===== src/rtl/i2c_pkg.sv =====
`default_nettype none
// ============================================================================
// Module   : i2c_pkg
// Purpose  : Shared types and constants for the I2C target endpoint.
//            state_t enumerates the protocol FSM states; the constants name
//            the bus-level meaning of ACK/NACK and the R/W address bit.
// Revision : 1.0 - initial release
// ============================================================================
package i2c_pkg;

  typedef enum logic [2:0] {
    IDLE      = 3'd0,
    ADDR      = 3'd1,
    ADDR_ACK  = 3'd2,
    WRITE     = 3'd3,
    WRITE_ACK = 3'd4,
    READ      = 3'd5,
    READ_ACK  = 3'd6,
    WAIT_STOP = 3'd7
  } state_t;

  localparam logic I2C_ACK      = 1'b0;
  localparam logic I2C_NACK     = 1'b1;
  localparam logic I2C_RW_WRITE = 1'b0;
  localparam logic I2C_RW_READ  = 1'b1;

endpackage
`default_nettype wire


===== src/rtl/i2c_sync_edge.sv =====
`default_nettype none
// ============================================================================
// Module   : i2c_sync_edge
// Purpose  : Synchronises the asynchronous SCL/SDA lines into the core clock
//            domain and derives SCL edges plus START/STOP conditions.
// Ports    : clk, reset (sync, active-low)
//            scl_in, sda_in       - raw bus levels
//            scl, sda             - synchronised levels
//            scl_rise, scl_fall   - one-cycle SCL edge strobes
//            start_det, stop_det  - one-cycle START / STOP strobes
// Revision : 1.0 - initial release
// ============================================================================
module i2c_sync_edge #(
  parameter int SYNC_STAGES = 2
) (
  input  logic clk,
  input  logic reset,
  input  logic scl_in,
  input  logic sda_in,
  output logic scl,
  output logic sda,
  output logic scl_rise,
  output logic scl_fall,
  output logic start_det,
  output logic stop_det
);

  logic [SYNC_STAGES-1:0] scl_sync;
  logic [SYNC_STAGES-1:0] sda_sync;
  logic                   scl_d;
  logic                   sda_d;

  // Reset to the idle-bus level (both high) so leaving reset on an idle bus
  // produces no spurious edges or START/STOP.
  always_ff @(posedge clk) begin
    if (!reset) begin
      scl_sync <= '1;
      sda_sync <= '1;
      scl_d    <= 1'b1;
      sda_d    <= 1'b1;
    end else begin
      scl_sync <= {scl_sync[SYNC_STAGES-2:0], scl_in};
      sda_sync <= {sda_sync[SYNC_STAGES-2:0], sda_in};
      scl_d    <= scl_sync[SYNC_STAGES-1];
      sda_d    <= sda_sync[SYNC_STAGES-1];
    end
  end

  assign scl       = scl_sync[SYNC_STAGES-1];
  assign sda       = sda_sync[SYNC_STAGES-1];
  assign scl_rise  =  scl & ~scl_d;
  assign scl_fall  = ~scl &  scl_d;
  // SCL must be high on both samples so an SDA change coincident with an SCL
  // edge is never mistaken for START/STOP.
  assign start_det = scl & scl_d &  sda_d & ~sda;
  assign stop_det  = scl & scl_d & ~sda_d &  sda;

endmodule
`default_nettype wire


===== src/rtl/i2c_target.sv =====
`default_nettype none
// ============================================================================
// Module   : i2c_target
// Purpose  : I2C target (slave) endpoint with 7-bit addressing, multi-byte
//            write/read and repeated START; no clock stretching. SCL/SDA are
//            oversampled on the core clock; SDA is open-drain via sda_oe.
// Ports    : clk, reset (sync, active-low)
//            scl_in, sda_in  - bus levels (async)
//            sda_oe          - 1 pulls SDA low
//            rx_data/rx_valid- last written byte / one-cycle strobe
//            tx_data/tx_req  - read byte / capture strobe (same cycle)
//            busy            - addressed transaction in progress
//            bus_err         - START/STOP seen mid-byte
// Revision : 1.0 - initial release
// ============================================================================
module i2c_target
  import i2c_pkg::*;
#(
  parameter logic [6:0] TARGET_ADDR = 7'h42,
  parameter int         SYNC_STAGES = 2
) (
  input  logic       clk,
  input  logic       reset,
  input  logic       scl_in,
  input  logic       sda_in,
  output logic       sda_oe,
  output logic [7:0] rx_data,
  output logic       rx_valid,
  input  logic [7:0] tx_data,
  output logic       tx_req,
  output logic       busy,
  output logic       bus_err
);

  logic       sda;
  logic       scl;
  logic       scl_rise;
  logic       scl_fall;
  logic       start_det;
  logic       stop_det;

  state_t     state;
  logic [2:0] bit_cnt;
  logic [7:0] shift;
  logic       rw;
  logic       addr_hit;   // address matched; ACK starts on next SCL fall
  logic       ack_bit;    // master's ACK/NACK after a read byte
  logic [7:0] next_byte;
  logic       mid_byte;
  logic       load_tx;

  i2c_sync_edge #(
    .SYNC_STAGES (SYNC_STAGES)
  ) u_sync (
    .clk       (clk),
    .reset     (reset),
    .scl_in    (scl_in),
    .sda_in    (sda_in),
    .scl       (scl),
    .sda       (sda),
    .scl_rise  (scl_rise),
    .scl_fall  (scl_fall),
    .start_det (start_det),
    .stop_det  (stop_det)
  );

  assign next_byte = {shift[6:0], sda};
  assign mid_byte  = ((state == ADDR) || (state == WRITE) || (state == READ)) &&
                     (bit_cnt != 3'd0);

  // tx_req is decoded rather than registered so that the strobe coincides with
  // the clock edge at which tx_data is loaded into the shifter.
  always_comb begin
    load_tx = 1'b0;
    if (reset && scl_fall && !start_det && !stop_det) begin
      if ((state == ADDR_ACK) && (rw == I2C_RW_READ))
        load_tx = 1'b1;
      if ((state == READ_ACK) && (ack_bit == I2C_ACK))
        load_tx = 1'b1;
    end
  end
  assign tx_req = load_tx;

  always_ff @(posedge clk) begin
    if (!reset) begin
      state    <= IDLE;
      bit_cnt  <= 3'd0;
      shift    <= 8'd0;
      rw       <= I2C_RW_WRITE;
      addr_hit <= 1'b0;
      ack_bit  <= I2C_NACK;
      sda_oe   <= 1'b0;
      rx_data  <= 8'd0;
      rx_valid <= 1'b0;
      busy     <= 1'b0;
      bus_err  <= 1'b0;
    end else begin
      rx_valid <= 1'b0;
      bus_err  <= 1'b0;
      if (start_det || stop_det) begin
        // Bus conditions win over any coincident SCL edge.
        bus_err  <= mid_byte;
        sda_oe   <= 1'b0;
        bit_cnt  <= 3'd0;
        addr_hit <= 1'b0;
        if (start_det) begin
          state <= ADDR;      // busy holds across a repeated START
        end else begin
          state <= IDLE;
          busy  <= 1'b0;
        end
      end else begin
        case (state)
          IDLE: ;
          ADDR: begin
            if (scl_rise) begin
              shift   <= next_byte;
              bit_cnt <= bit_cnt + 3'd1;
              if (bit_cnt == 3'd7) begin
                if (next_byte[7:1] == TARGET_ADDR) begin
                  addr_hit <= 1'b1;
                  rw       <= next_byte[0];
                end else begin
                  state <= WAIT_STOP;
                  busy  <= 1'b0;
                end
              end
            end else if (scl_fall && addr_hit) begin
              addr_hit <= 1'b0;
              sda_oe   <= 1'b1;
              busy     <= 1'b1;
              state    <= ADDR_ACK;
            end
          end
          ADDR_ACK: begin
            if (scl_fall) begin
              if (rw == I2C_RW_READ) begin
                shift  <= {tx_data[6:0], 1'b0};
                sda_oe <= ~tx_data[7];
                state  <= READ;
              end else begin
                sda_oe <= 1'b0;
                state  <= WRITE;
              end
            end
          end
          WRITE: begin
            if (scl_rise) begin
              shift   <= next_byte;
              bit_cnt <= bit_cnt + 3'd1;
              if (bit_cnt == 3'd7) begin
                rx_data  <= next_byte;
                rx_valid <= 1'b1;
              end
            end else if (scl_fall && (bit_cnt == 3'd0)) begin
              // Counter has wrapped: all 8 bits taken, ACK the byte.
              sda_oe <= 1'b1;
              state  <= WRITE_ACK;
            end
          end
          WRITE_ACK: begin
            if (scl_fall) begin
              sda_oe <= 1'b0;
              state  <= WRITE;
            end
          end
          READ: begin
            if (scl_rise) begin
              bit_cnt <= bit_cnt + 3'd1;
            end else if (scl_fall) begin
              if (bit_cnt == 3'd0) begin
                sda_oe <= 1'b0;
                state  <= READ_ACK;
              end else begin
                sda_oe <= ~shift[7];
                shift  <= {shift[6:0], 1'b0};
              end
            end
          end
          READ_ACK: begin
            if (scl_rise) begin
              ack_bit <= sda;
            end else if (scl_fall) begin
              if (ack_bit == I2C_ACK) begin
                shift  <= {tx_data[6:0], 1'b0};
                sda_oe <= ~tx_data[7];
                state  <= READ;
              end else begin
                sda_oe <= 1'b0;
                state  <= WAIT_STOP;
              end
            end
          end
          WAIT_STOP: ;
          default: state <= IDLE;
        endcase
      end
    end
  end

endmodule
`default_nettype wire

===== config.mk =====
export PLATFORM = asap7
export DESIGN_NAME = i2c_target
export DESIGN_NICKNAME = d
export VERILOG_FILES = /design/src/rtl/i2c_pkg.sv /design/src/rtl/i2c_sync_edge.sv /design/src/rtl/i2c_target.sv
export SDC_FILE = /design/constraint.sdc
export NUM_CORES = 1
export LEC_CHECK = 0
export BUFFER_PORTS_ARGS = -buffer_cell BUFx2_ASAP7_75t_R
export CAP_MARGIN = 5
export CORE_ASPECT_RATIO = 0.6
export CORE_MARGIN = 1.2
export CORE_UTILIZATION = 26
export CORNER = TC
export CTS_BUF_LIST = BUFx4_ASAP7_75t_R
export DETAILED_ROUTE_END_ITERATION = 6
export PLACE_DENSITY = 0.51
export SYNTH_ARGS = -nofsm -noshare
export SYNTH_HDL_FRONTEND = slang
export SYNTH_SLANG_ARGS = --single-unit

===== constraint.sdc =====
# times in ps, capacitances in fF
create_clock -name clk -period 450 [get_ports clk]
set_input_delay 45 -clock clk [delete_from_list [all_inputs] [get_ports clk]]
set_output_delay 45 -clock clk [all_outputs]
set_load 1 [all_outputs]

==> results of run 1 <==
[cells in the final DEF, fill, tap and decap left out]
| master | Yosys | routed |
|---|---|---|
| OAI22x1 | 1 | 1 |
| NOR3x1 | 1 | 1 |
| INVx1 | 25 | 25 |
| OR2x2 | 5 | 5 |
| OA31x2 | 1 | 1 |
| AND3x1 | 11 | 11 |
| BUFx3 | 1 | 3 |
| OA222x2 | 1 | 1 |
| OA21x2 | 5 | 5 |
| NAND2x1 | 34 | 34 |
| AO21x1 | 16 | 16 |
| XNOR2x2 | 1 | 1 |
| AO221x1 | 1 | 1 |
| OR4x1 | 5 | 5 |
| AOI21x1 | 5 | 5 |
| AO32x1 | 2 | 2 |
| BUFx2 | 7 | 24 |
| AO31x2 | 1 | 1 |
| OA211x2 | 21 | 21 |
| OR5x1 | 2 | 2 |
| AND4x1 | 5 | 5 |
| NOR2x1 | 12 | 12 |
| OA33x2 | 1 | 1 |
| INVx8 | 1 | 1 |
| AND3x2 | 2 | 2 |
| INVx2 | 3 | 5 |
| BUFx4 | 0 | 6 |
| XOR2x2 | 1 | 1 |
| DFFHQNx1 | 35 | 35 |
| INVx3 | 1 | 1 |
| OR3x1 | 9 | 9 |
| AND2x2 | 7 | 7 |
[kinds of logic after synthesis]
kind of cell | count (synthesis) | synth area share, %
xor+xnor | 2 | 1.15
buf+inv | 42 | 9.95
flops | 35 | 36.5
simple gates | 93 | 30.2
compound gates | 55 | 22.3
[power groups by stage]
stage / registers, W / clock network (W) / logic, W
floorplan: 0.000135 / 0 / 0.000132
global placement: 0.000141 / 0 / 0.000136
detailed placement: 0.000141 / 0 / 0.000136
CTS: 0.000137 / 0.0000573 / 0.000137
global route: 0.000138 / 0.0000609 / 0.000144
finish: 0.000137 / 0.0000561 / 0.000136
[metal layers]
metal  vias up  GRT usage, %  part of all wire [%]  routed length (µm)
M1         822             -                     -                   -
M2        1111          12.2                    52                 297
M3          95          6.13                    37                 209
M4          23          1.95                   8.2                  47
M5           0          1.33                   3.1                  18
M6           0             0                     0                   0
M7           -             0                     0                   0
[critical path, delay by kind of cell (launching register included)]
family,cells,cell delay (ps)
DFF,1,95
and+or+nand+nor,3,130
AOI/OAI and AO/OA,3,123
[per-stage QoR]
stage               hold WS, ps  utilization (%)  std cells
detailed placement         46.2             29.1        300
global placement           45.7             29.1        300
CTS                        8.68             29.8        308
finish                     9.94             29.8        308
floorplan                  45.7                -        227
global route               6.99             29.8        308
[state kept, by name, indices dropped and copies added, names as in the netlist]
register / flops
rx_data: 8
shift: 8
bit_cnt: 3
state: 3
u_sync.scl_sync: 2
u_sync.sda_sync: 2
ack_bit: 1
addr_hit: 1
bus_err: 1
busy: 1
rw: 1
rx_valid: 1
sda_oe: 1
u_sync.scl_d: 1
u_sync.sda_d: 1
[cell type report]
| cell class | count | area share, % |
|---|---|---|
| Multi-Input combinational cell | 150 | 48.2 |
| Timing Repair Buffer | 27 | 6.46 |
| Inverter | 30 | 4.78 |
| Clock buffer | 6 | 1.97 |
| Clock inverter | 2 | 0.375 |
| Sequential cell | 35 | 32.8 |
| Tap cell | 58 | 5.43 |
[worst min-delay path by stage]
stage / startpoint / slack (ps) / cells past startpoint / end
CTS: scl_in / 9 / 2 / u_sync.scl_sync[0]$_SDFF_PN1_
detailed placement: u_sync.scl_sync[0]$_SDFF_PN1_ / 46 / 1 / u_sync.scl_sync[1]$_SDFF_PN1_
finish: scl_in / 10 / 2 / u_sync.scl_sync[0]$_SDFF_PN1_
global placement: u_sync.sda_sync[0]$_SDFF_PN1_ / 46 / 1 / u_sync.sda_sync[1]$_SDFF_PN1_
global route: sda_in / 7 / 2 / u_sync.sda_sync[0]$_SDFF_PN1_
floorplan: u_sync.scl_sync[0]$_SDFF_PN1_ / 46 / 1 / u_sync.scl_sync[1]$_SDFF_PN1_
==> impl_metrics.py, run 1 <==
metrics = {
    "status": {
        "status": "finished clean",
    },
    "placed_design": {
        "post-place-ws_ps": 85.3,
        "dp_hpwl_um": 428,
        "dpl-instance-area_um2": 30.4,
        "place_congestion": 0.579,
        "portBuffers": 24,
    },
    "drt": {
        "dr_total_vias": 2051,
        "drtPass1Iterations": 4,
        "post_drt_wl_per_cell_um": 1.86,
        "ant_nets": 0,
        "drtIter0Drc": 53,
        "vias_per_cell": 6.66,
        "drc": 0,
        "wl_um": 572,
    },
    "grt": {
        "grt_first_pass_wirelength_um": 909,
        "grt_pass1_vias": 1784,
        "grt_max_degree": 27,
        "grt_util_all_layers_pct": 4.37,
        "gr-total-overflow": 0,
    },
    "finish": {
        "fillerInstances": 506,
        "layout.nets": 261,
        "syn_to_final_growth_pct": 11.2,
        "multi_input_area_um2": 15.0,
        "regArea_um2": 10.2,
        "final_cell_area_um2": 31.1,
        "drive_gt1_share_pct": 34.4,
        "diodes": 0,
    },
    "sta": {
        "maxSlewViolCount": 0,
        "tightestPinTransition_ps": 132,
        "timing.final.crit_period_ps": 365,
        "relSlewSlack_pct": 58.6,
        "tns_ps": 0,
        "post-route-period-util_pct": 81.1,
        "setup_ws_ps": 84.9,
        "finalSetupViolations": 0,
        "hold_viol": 0,
        "fin_skew_ps": 3.13,
        "max_freq_mhz": 2740,
        "rsz0062_at_grt": "no",
    },
    "synth": {
        "synth_top_area_cell": "DFFHQNx1",
        "synth_warnings": 1,
        "ys_seq_elements": 35,
        "synthFlopType": "DFFHQNx1",
        "ys_top_cells_by_area": "DFFHQNx1 (36%), NAND2x1 (11%), OA211x2 (8.8%)",
        "yosysTopAreaCellShare_pct": 36.5,
        "postSynthAreaPerCell_um2": 0.123,
        "syn_inst": 227,
        "synth_async_sr_flop_share_pct": 0,
        "netlist_area_um2": 28.0,
        "ys_types": 33,
        "syn_nets": 239,
        "synth_most_common_cell": "DFFHQNx1",
        "yosysSeqAreaShare_pct": 36.5,
        "synth_common_cells": "DFFHQNx1 (35), NAND2x1 (34), INVx1 (25)",
    },
    "clocking": {
        "cts_hold_buf": 0,
        "clockBufferDepth": 2,
        "cts_setup_buffers": 0,
        "clkLatencyLatePin_ps": 55,
        "htreeDepth": 2,
        "cts_resized": 0,
        "clock-root-buffer": "BUFx4",
        "tritoncts": "built",
        "cts_buffers": 5,
        "cts.clk_slew.worst_paths_ps": 22,
        "cts.sinks": 35,
    },
    "setup_path": {
        "crit_path_frequent_cell": "OR4x1",
        "startpoint": "state[2]$_SDFFE_PN0P_",
        "cp-endpoint": "shift[0]$_SDFFE_PN0P_",
        "crit_type": "flip-flop to flip-flop",
        "crit-reg2reg-launch": "state[2]$_SDFFE_PN0P_",
        "end_kind": "flip-flop",
        "worst-r2r-cell-count": 6,
        "start_kind": "flip-flop",
        "critical_path_peak_fanout": 16,
        "timing.rr.end": "shift[0]$_SDFFE_PN0P_",
        "r2r_setup_slack_ps": 85,
        "slowest_delay_ps": 95,
        "crit_path_cell_trace": "AND2x2, OA211x2, OR4x1, AO221x1, OR4x1, AOI21x1",
        "critPathRequiredTime_ps": 492,
        "crit_path_top_delay_cell": "DFFHQNx1",
        "cp.arrival_ps": 407,
    },
    "floorplan": {
        "die_x_um": 15.8,
        "start_util_pct": 26.8,
        "ioPinCount": 25,
        "placeableCoreArea_um2": 104,
        "rows": 29,
        "die_h_um": 10.4,
        "dieArea_um2": 165,
    },
    "min_path": {
        "min_path_type": "input port to flip-flop",
    },
    "power": {
        "switching_share_pct": 36.7,
        "leakagePower_nw": 28.2,
        "p_int_w": 0.000208,
        "power_w": 0.000329,
        "vdd_drop_max_v": 0.00153,
        "pwr-share-seq_pct": 41.5,
        "p_comb_share_pct": 41.5,
        "switching_power_w": 0.000121,
        "p_per_area_nw_per_um2": 10600,
        "p_clk_share_pct": 17.0,
    },
    "job": {
        "max_cap_viol_count": 0,
    },
}
Power figures use the tool's default switching activity.
==> inputs of run 2 (changes only) <==
Settings changed: PLACE_DENSITY 0.51 to 0.52.
Clock period 450 ps to 310 ps, I/O delays scaled along.
==> impl_metrics.py, run 2 (synthesized netlist as in run 1, its figures left out) <==
metrics = {
    "status": {
        "status": "finished clean",
    },
    "setup_path": {
        "crit_path_frequent_cell": "OA211x2",
        "start_kind": "flip-flop",
        "startpoint": "state[2]$_SDFFE_PN0P_",
        "path_buf_inv": 1,
        "slowest_delay_ps": 77,
        "critical_path_peak_fanout": 9,
        "r2r_setup_slack_ps": 7,
        "worst-r2r-cell-count": 7,
        "crit_path_cell_trace": "AND2x2, OA211x2, OR4x1, AO221x1, BUFx3, NAND2x1, OA211x2",
        "timing.rr.end": "shift[4]$_SDFFE_PN0P_",
        "cp.depth": 7,
        "end_kind": "flip-flop",
        "crit_type": "flip-flop to flip-flop",
        "cp.arrival_ps": 347,
        "cp_top_family": "compound AO/OA/AOI/OAI gates",
        "crit_path_top_delay_cell": "DFFHQNx2",
        "crit-reg2reg-launch": "state[2]$_SDFFE_PN0P_",
        "cp-endpoint": "shift[4]$_SDFFE_PN0P_",
        "critPathRequiredTime_ps": 354,
    },
    "finish": {
        "reg_top3": "rx_data (8), shift (8)",
        "final_cell_mix": "NAND2x1 (34), DFFHQNx1 (34), BUFx2 (26), INVx1 (25), OA211x2 (21)",
        "fin_util_pct": 31.2,
        "diodes": 0,
        "layout.nets": 277,
        "syn_to_final_growth_pct": 16.4,
        "drive_gt1_share_pct": 38.7,
    },
    "sta": {
        "relSlewSlack_pct": 71.4,
        "timing.final.crit_period_ps": 303,
        "maxSlewViolCount": 0,
        "hold_viol": 0,
        "tightestPinTransition_ps": 91.6,
        "finalSetupViolations": 0,
        "max_freq_mhz": 3300,
        "rsz0062_at_grt": "no",
        "post-route-period-util_pct": 97.8,
        "tns_ps": 0,
        "fin_skew_ps": 3.50,
    },
    "clocking": {
        "clkLatencyLatePin_ps": 56,
        "htreeDepth": 2,
        "cts.sinks": 35,
        "clock-root-buffer": "BUFx4",
        "clockBufferDepth": 2,
        "cts_buffers": 5,
        "cts.clk_slew.worst_paths_ps": 23,
        "tritoncts": "built",
    },
    "placed_design": {
        "dp_hpwl_um": 458,
        "portBuffers": 24,
        "place_congestion": 0.563,
    },
    "grt": {
        "grt_pass1_vias": 1829,
        "grt_util_all_layers_pct": 4.48,
        "grt_max_degree": 27,
        "grt_first_pass_wirelength_um": 908,
        "gr-total-overflow": 0,
    },
    "floorplan": {
        "dieArea_um2": 165,
        "placeableCoreArea_um2": 104,
        "rows": 29,
        "start_util_pct": 26.8,
        "die_x_um": 15.8,
        "ioPinCount": 25,
        "die_h_um": 10.4,
    },
    "min_path": {
        "min_path_type": "input port to flip-flop",
        "min_path_cells": 3,
    },
    "drt": {
        "routed.top_layer": "M5",
        "dr_wl_m4_um": 54,
        "drc": 0,
        "wl_m2_um": 299,
        "drtIter0Drc": 44,
        "drtPass1Iterations": 2,
        "post_drt_wl_per_cell_um": 1.80,
        "dr_total_vias": 2099,
        "wl_um": 583,
        "ant_nets": 0,
        "wl_m3_um": 210,
        "vias_per_cell": 6.48,
    },
    "power": {
        "vdd_drop_max_v": 0.00271,
        "leakagePower_nw": 30.9,
        "p_per_area_nw_per_um2": 15300,
    },
    "job": {
        "max_cap_viol_count": 0,
    },
}
-- run 2: cell count changes in the layout (fill, tap and decap cells not counted) --
cell / change
BUFx3: +13
DFFHQNx2: +1
BUFx6f: +1
DFFHQNx1: -1
BUFx2: +2
-- run 2: worst min path at each step --
stage | start | slack, ps | end
2_1_floorplan | reset | 41 | shift[0]$_SDFFE_PN0P_
3_3_place_gp | u_sync.scl_sync[0]$_SDFF_PN1_ | 46 | u_sync.scl_sync[1]$_SDFF_PN1_
3_5_place_dp | u_sync.scl_sync[0]$_SDFF_PN1_ | 47 | u_sync.scl_sync[1]$_SDFF_PN1_
4_1_cts | scl_in | 11 | u_sync.scl_sync[0]$_SDFF_PN1_
5_1_grt | scl_in | 10 | u_sync.scl_sync[0]$_SDFF_PN1_
6_report | scl_in | 13 | u_sync.scl_sync[0]$_SDFF_PN1_
-- run 2: where the power goes --
part	internal (W)	switching, W	leakage [nW]
clock network	0.0000365	0.0000450	0.819
registers	0.000170	0.0000260	7.76
logic	0.000112	0.000109	22.3
-- run 2: through the flow --
step / setup WS (ps) / instances / cell area [µm²] / power [W] / hold slack (ps)
after floorplan: 18.8 / 227 / 28.0 / 0.000388 / 40.7
after global placement: 8.97 / 313 / 31.6 / 0.000420 / 45.7
after detailed placement: 6.62 / 313 / 31.6 / 0.000419 / 46.6
after CTS: 7.40 / 323 / 32.5 / 0.000497 / 10.9
after global routing: 0.486 / 324 / 32.6 / 0.000517 / 9.83
final: 6.69 / 324 / 32.6 / 0.000498 / 13.3
-- run 2: worst register-to-register path: stages, from the launching register on --
cell	delay [ps]
DFFHQNx2	77
AND2x2	32
OA211x2	33
OR4x1	36
AO221x1	39
BUFx3	32
NAND2x1	13
OA211x2	29
-- run 2: per-layer routing --
layer  vias up  GRT usage, %
M7           -             0
M6           0             0
M5           0          1.56
M4          20          2.48
M3         101          6.11
M2        1124          12.1
M1         854             -
-- run 2: timing repair --
action,in CTS,in global routing
hold buffers,2,0
setup buffers,0,1
hold endpoints to repair,2,0
setup endpoints to repair,0,1
gates resized for setup,0,1
-- run 2: layout make-up --
| cell class | count | area, µm² |
|---|---|---|
| fill | 514 | 71.9 |
| multi-input combinational | 150 | 15.0 |
| sequential | 35 | 10.2 |
| timing repair buffer | 43 | 3.44 |
| tap | 58 | 1.69 |
| inverter | 30 | 1.49 |
| clock buffer | 6 | 0.612 |
| clock inverter | 2 | 0.117 |
==> inputs of run 3 (changes only) <==
Settings changed: SETUP_SLACK_MARGIN from default to 40.0.
Clock period 310 ps to 279 ps, I/O delays scaled along.
==> impl_metrics.py, run 3 (synthesized netlist as in run 1, its figures left out) <==
metrics = {
    "status": {
        "status": "complete, but fails checks",
        "violations": "negative setup slack",
    },
    "grt": {
        "grt_pass1_vias": 2010,
        "gr-total-overflow": 0,
        "grt_first_pass_wirelength_um": 1040,
        "grt_util_all_layers_pct": 5.06,
        "grt_max_degree": 15,
    },
    "floorplan": {
        "placeableCoreArea_um2": 104,
        "die_h_um": 10.4,
        "start_util_pct": 26.8,
        "die_x_um": 15.8,
        "ioPinCount": 25,
        "dieArea_um2": 165,
        "rows": 29,
    },
    "drt": {
        "wl_m3_um": 234,
        "post_drt_wl_per_cell_um": 1.79,
        "drc": 0,
        "wl_um": 659,
        "dr_wl_m4_um": 66,
        "drtIter0Drc": 55,
        "vias_per_cell": 6.19,
        "drtPass1Iterations": 4,
        "ant_nets": 0,
        "dr_total_vias": 2278,
        "wl_m2_um": 341,
    },
    "finish": {
        "reg_top3": "rx_data (8), shift (8)",
        "drive_gt1_share_pct": 50.3,
        "syn_to_final_growth_pct": 36.5,
        "layout.nets": 321,
        "fillerInstances": 518,
        "instances_no_fill": 368,
        "diodes": 0,
        "final_common_cell": "BUFx3",
        "final_cell_mix": "BUFx3 (41), DFFHQNx1 (35), NAND2x1 (30), BUFx2 (26), INVx1 (25)",
    },
    "clocking": {
        "clockBufferDepth": 2,
        "cts.sinks": 35,
        "clock-root-buffer": "BUFx4",
        "cts_buffers": 5,
        "cts.clk_slew.worst_paths_ps": 22,
        "clkLatencyLatePin_ps": 56,
        "tritoncts": "built",
        "htreeDepth": 2,
    },
    "setup_path": {
        "end_kind": "flip-flop",
        "critPathRequiredTime_ps": 323,
        "crit_path_frequent_cell": "OA211x2",
        "crit_path_top_delay_cell": "DFFHQNx1",
        "slowest_delay_ps": 65,
        "crit_path_cell_trace": "AND2x2, OA211x2, OR4x1, AO221x2, BUFx6f, NAND2x1, OA211x2",
        "path_buf_inv": 1,
        "start_kind": "flip-flop",
        "cp.arrival_ps": 327,
        "critical_path_peak_fanout": 5,
        "crit_type": "flip-flop to flip-flop",
        "cp_top_family": "compound AO/OA/AOI/OAI gates",
    },
    "sta": {
        "setup_ws_ps": -3.91,
        "rsz0062_at_grt": "yes",
        "timing.final.crit_period_ps": 283,
        "maxSlewViolCount": 0,
        "hold_viol": 0,
        "relSlewSlack_pct": 85.6,
        "fin_skew_ps": 3.82,
        "tightestPinTransition_ps": 46.2,
        "max_freq_mhz": 3530,
        "finalSetupViolations": 8,
        "post-route-period-util_pct": 101,
    },
    "placed_design": {
        "portBuffers": 24,
        "place_congestion": 0.562,
        "dp_cells": 339,
        "post-place-ws_ps": -7.01,
        "dp_hpwl_um": 494,
    },
    "min_path": {
        "min_path_type": "input port to flip-flop",
    },
    "power": {
        "leakagePower_nw": 43.1,
        "p_per_area_nw_per_um2": 16300,
        "vdd_drop_max_v": 0.00312,
    },
    "job": {
        "max_cap_viol_count": 0,
    },
}
==> run 3: power breakdown <==
group          total (W)  switching [W]  internal, W
registers       0.000206      0.0000179     0.000188
clock network  0.0000898      0.0000493    0.0000405
logic           0.000327       0.000152     0.000175
total           0.000623       0.000219     0.000403
==> run 3: worst paths after layout <==
kind	slack [ps]	from	cells after the start	endpoint
hold reg to reg	46	u_sync.sda_sync[0]$_SDFF_PN1_	1	u_sync.sda_sync[1]$_SDFF_PN1_
setup reg to reg	-4	state[2]$_SDFFE_PN0P_	7	shift[1]$_SDFFE_PN0P_
setup / recovery	-4	state[2]$_SDFFE_PN0P_	7	shift[1]$_SDFFE_PN0P_
hold / removal	9	reset	2	busy$_SDFFE_PN0P_
==> run 3: timing repair <==
action / CTS / global route
gates resized for setup: 29 / 6
endpoints found under the setup margin: 29 / 29
pin swaps: 19 / 20
hold endpoints to repair: 2 / 0
cloned: 4 / 0
hold buffers: 2 / 0
setup buffers: 11 / 4
==> run 3: layer usage <==
layer,track usage (%),part of all wire (%),vias to the layer above
M4,2.07,10,20
M6,0,0,0
M3,7.17,36,129
M2,14.5,52,1187
M1,-,-,942
M5,1.26,2.6,0
M7,0,0,-
==> run 3: area by class of cell <==
cell class	count	area, µm²	area share [%]
tap	58	1.69	4.43
clock inverter	2	0.117	0.305
timing repair buffer	86	8.22	21.5
sequential	35	10.2	26.7
inverter	30	1.56	4.08
multi-input combinational	150	15.7	41.1
clock buffer	6	0.612	1.60
timing repair inverter	1	0.102	0.267
==> run 3: per-stage QoR <==
step	utilization (%)	power [W]	cell area (µm²)	setup TNS (ps)	hold WS, ps
floorplan	-	0.000441	28.4	-35.8	37.6
detailed placement	32.9	0.000507	34.4	-45.5	46.0
global placement	32.9	0.000507	34.4	-33.0	45.8
global route	36.6	0.000646	38.2	-87.7	7.60
CTS	36.0	0.000620	37.6	-21.5	8.15
finish	36.6	0.000623	38.2	-22.2	9.06
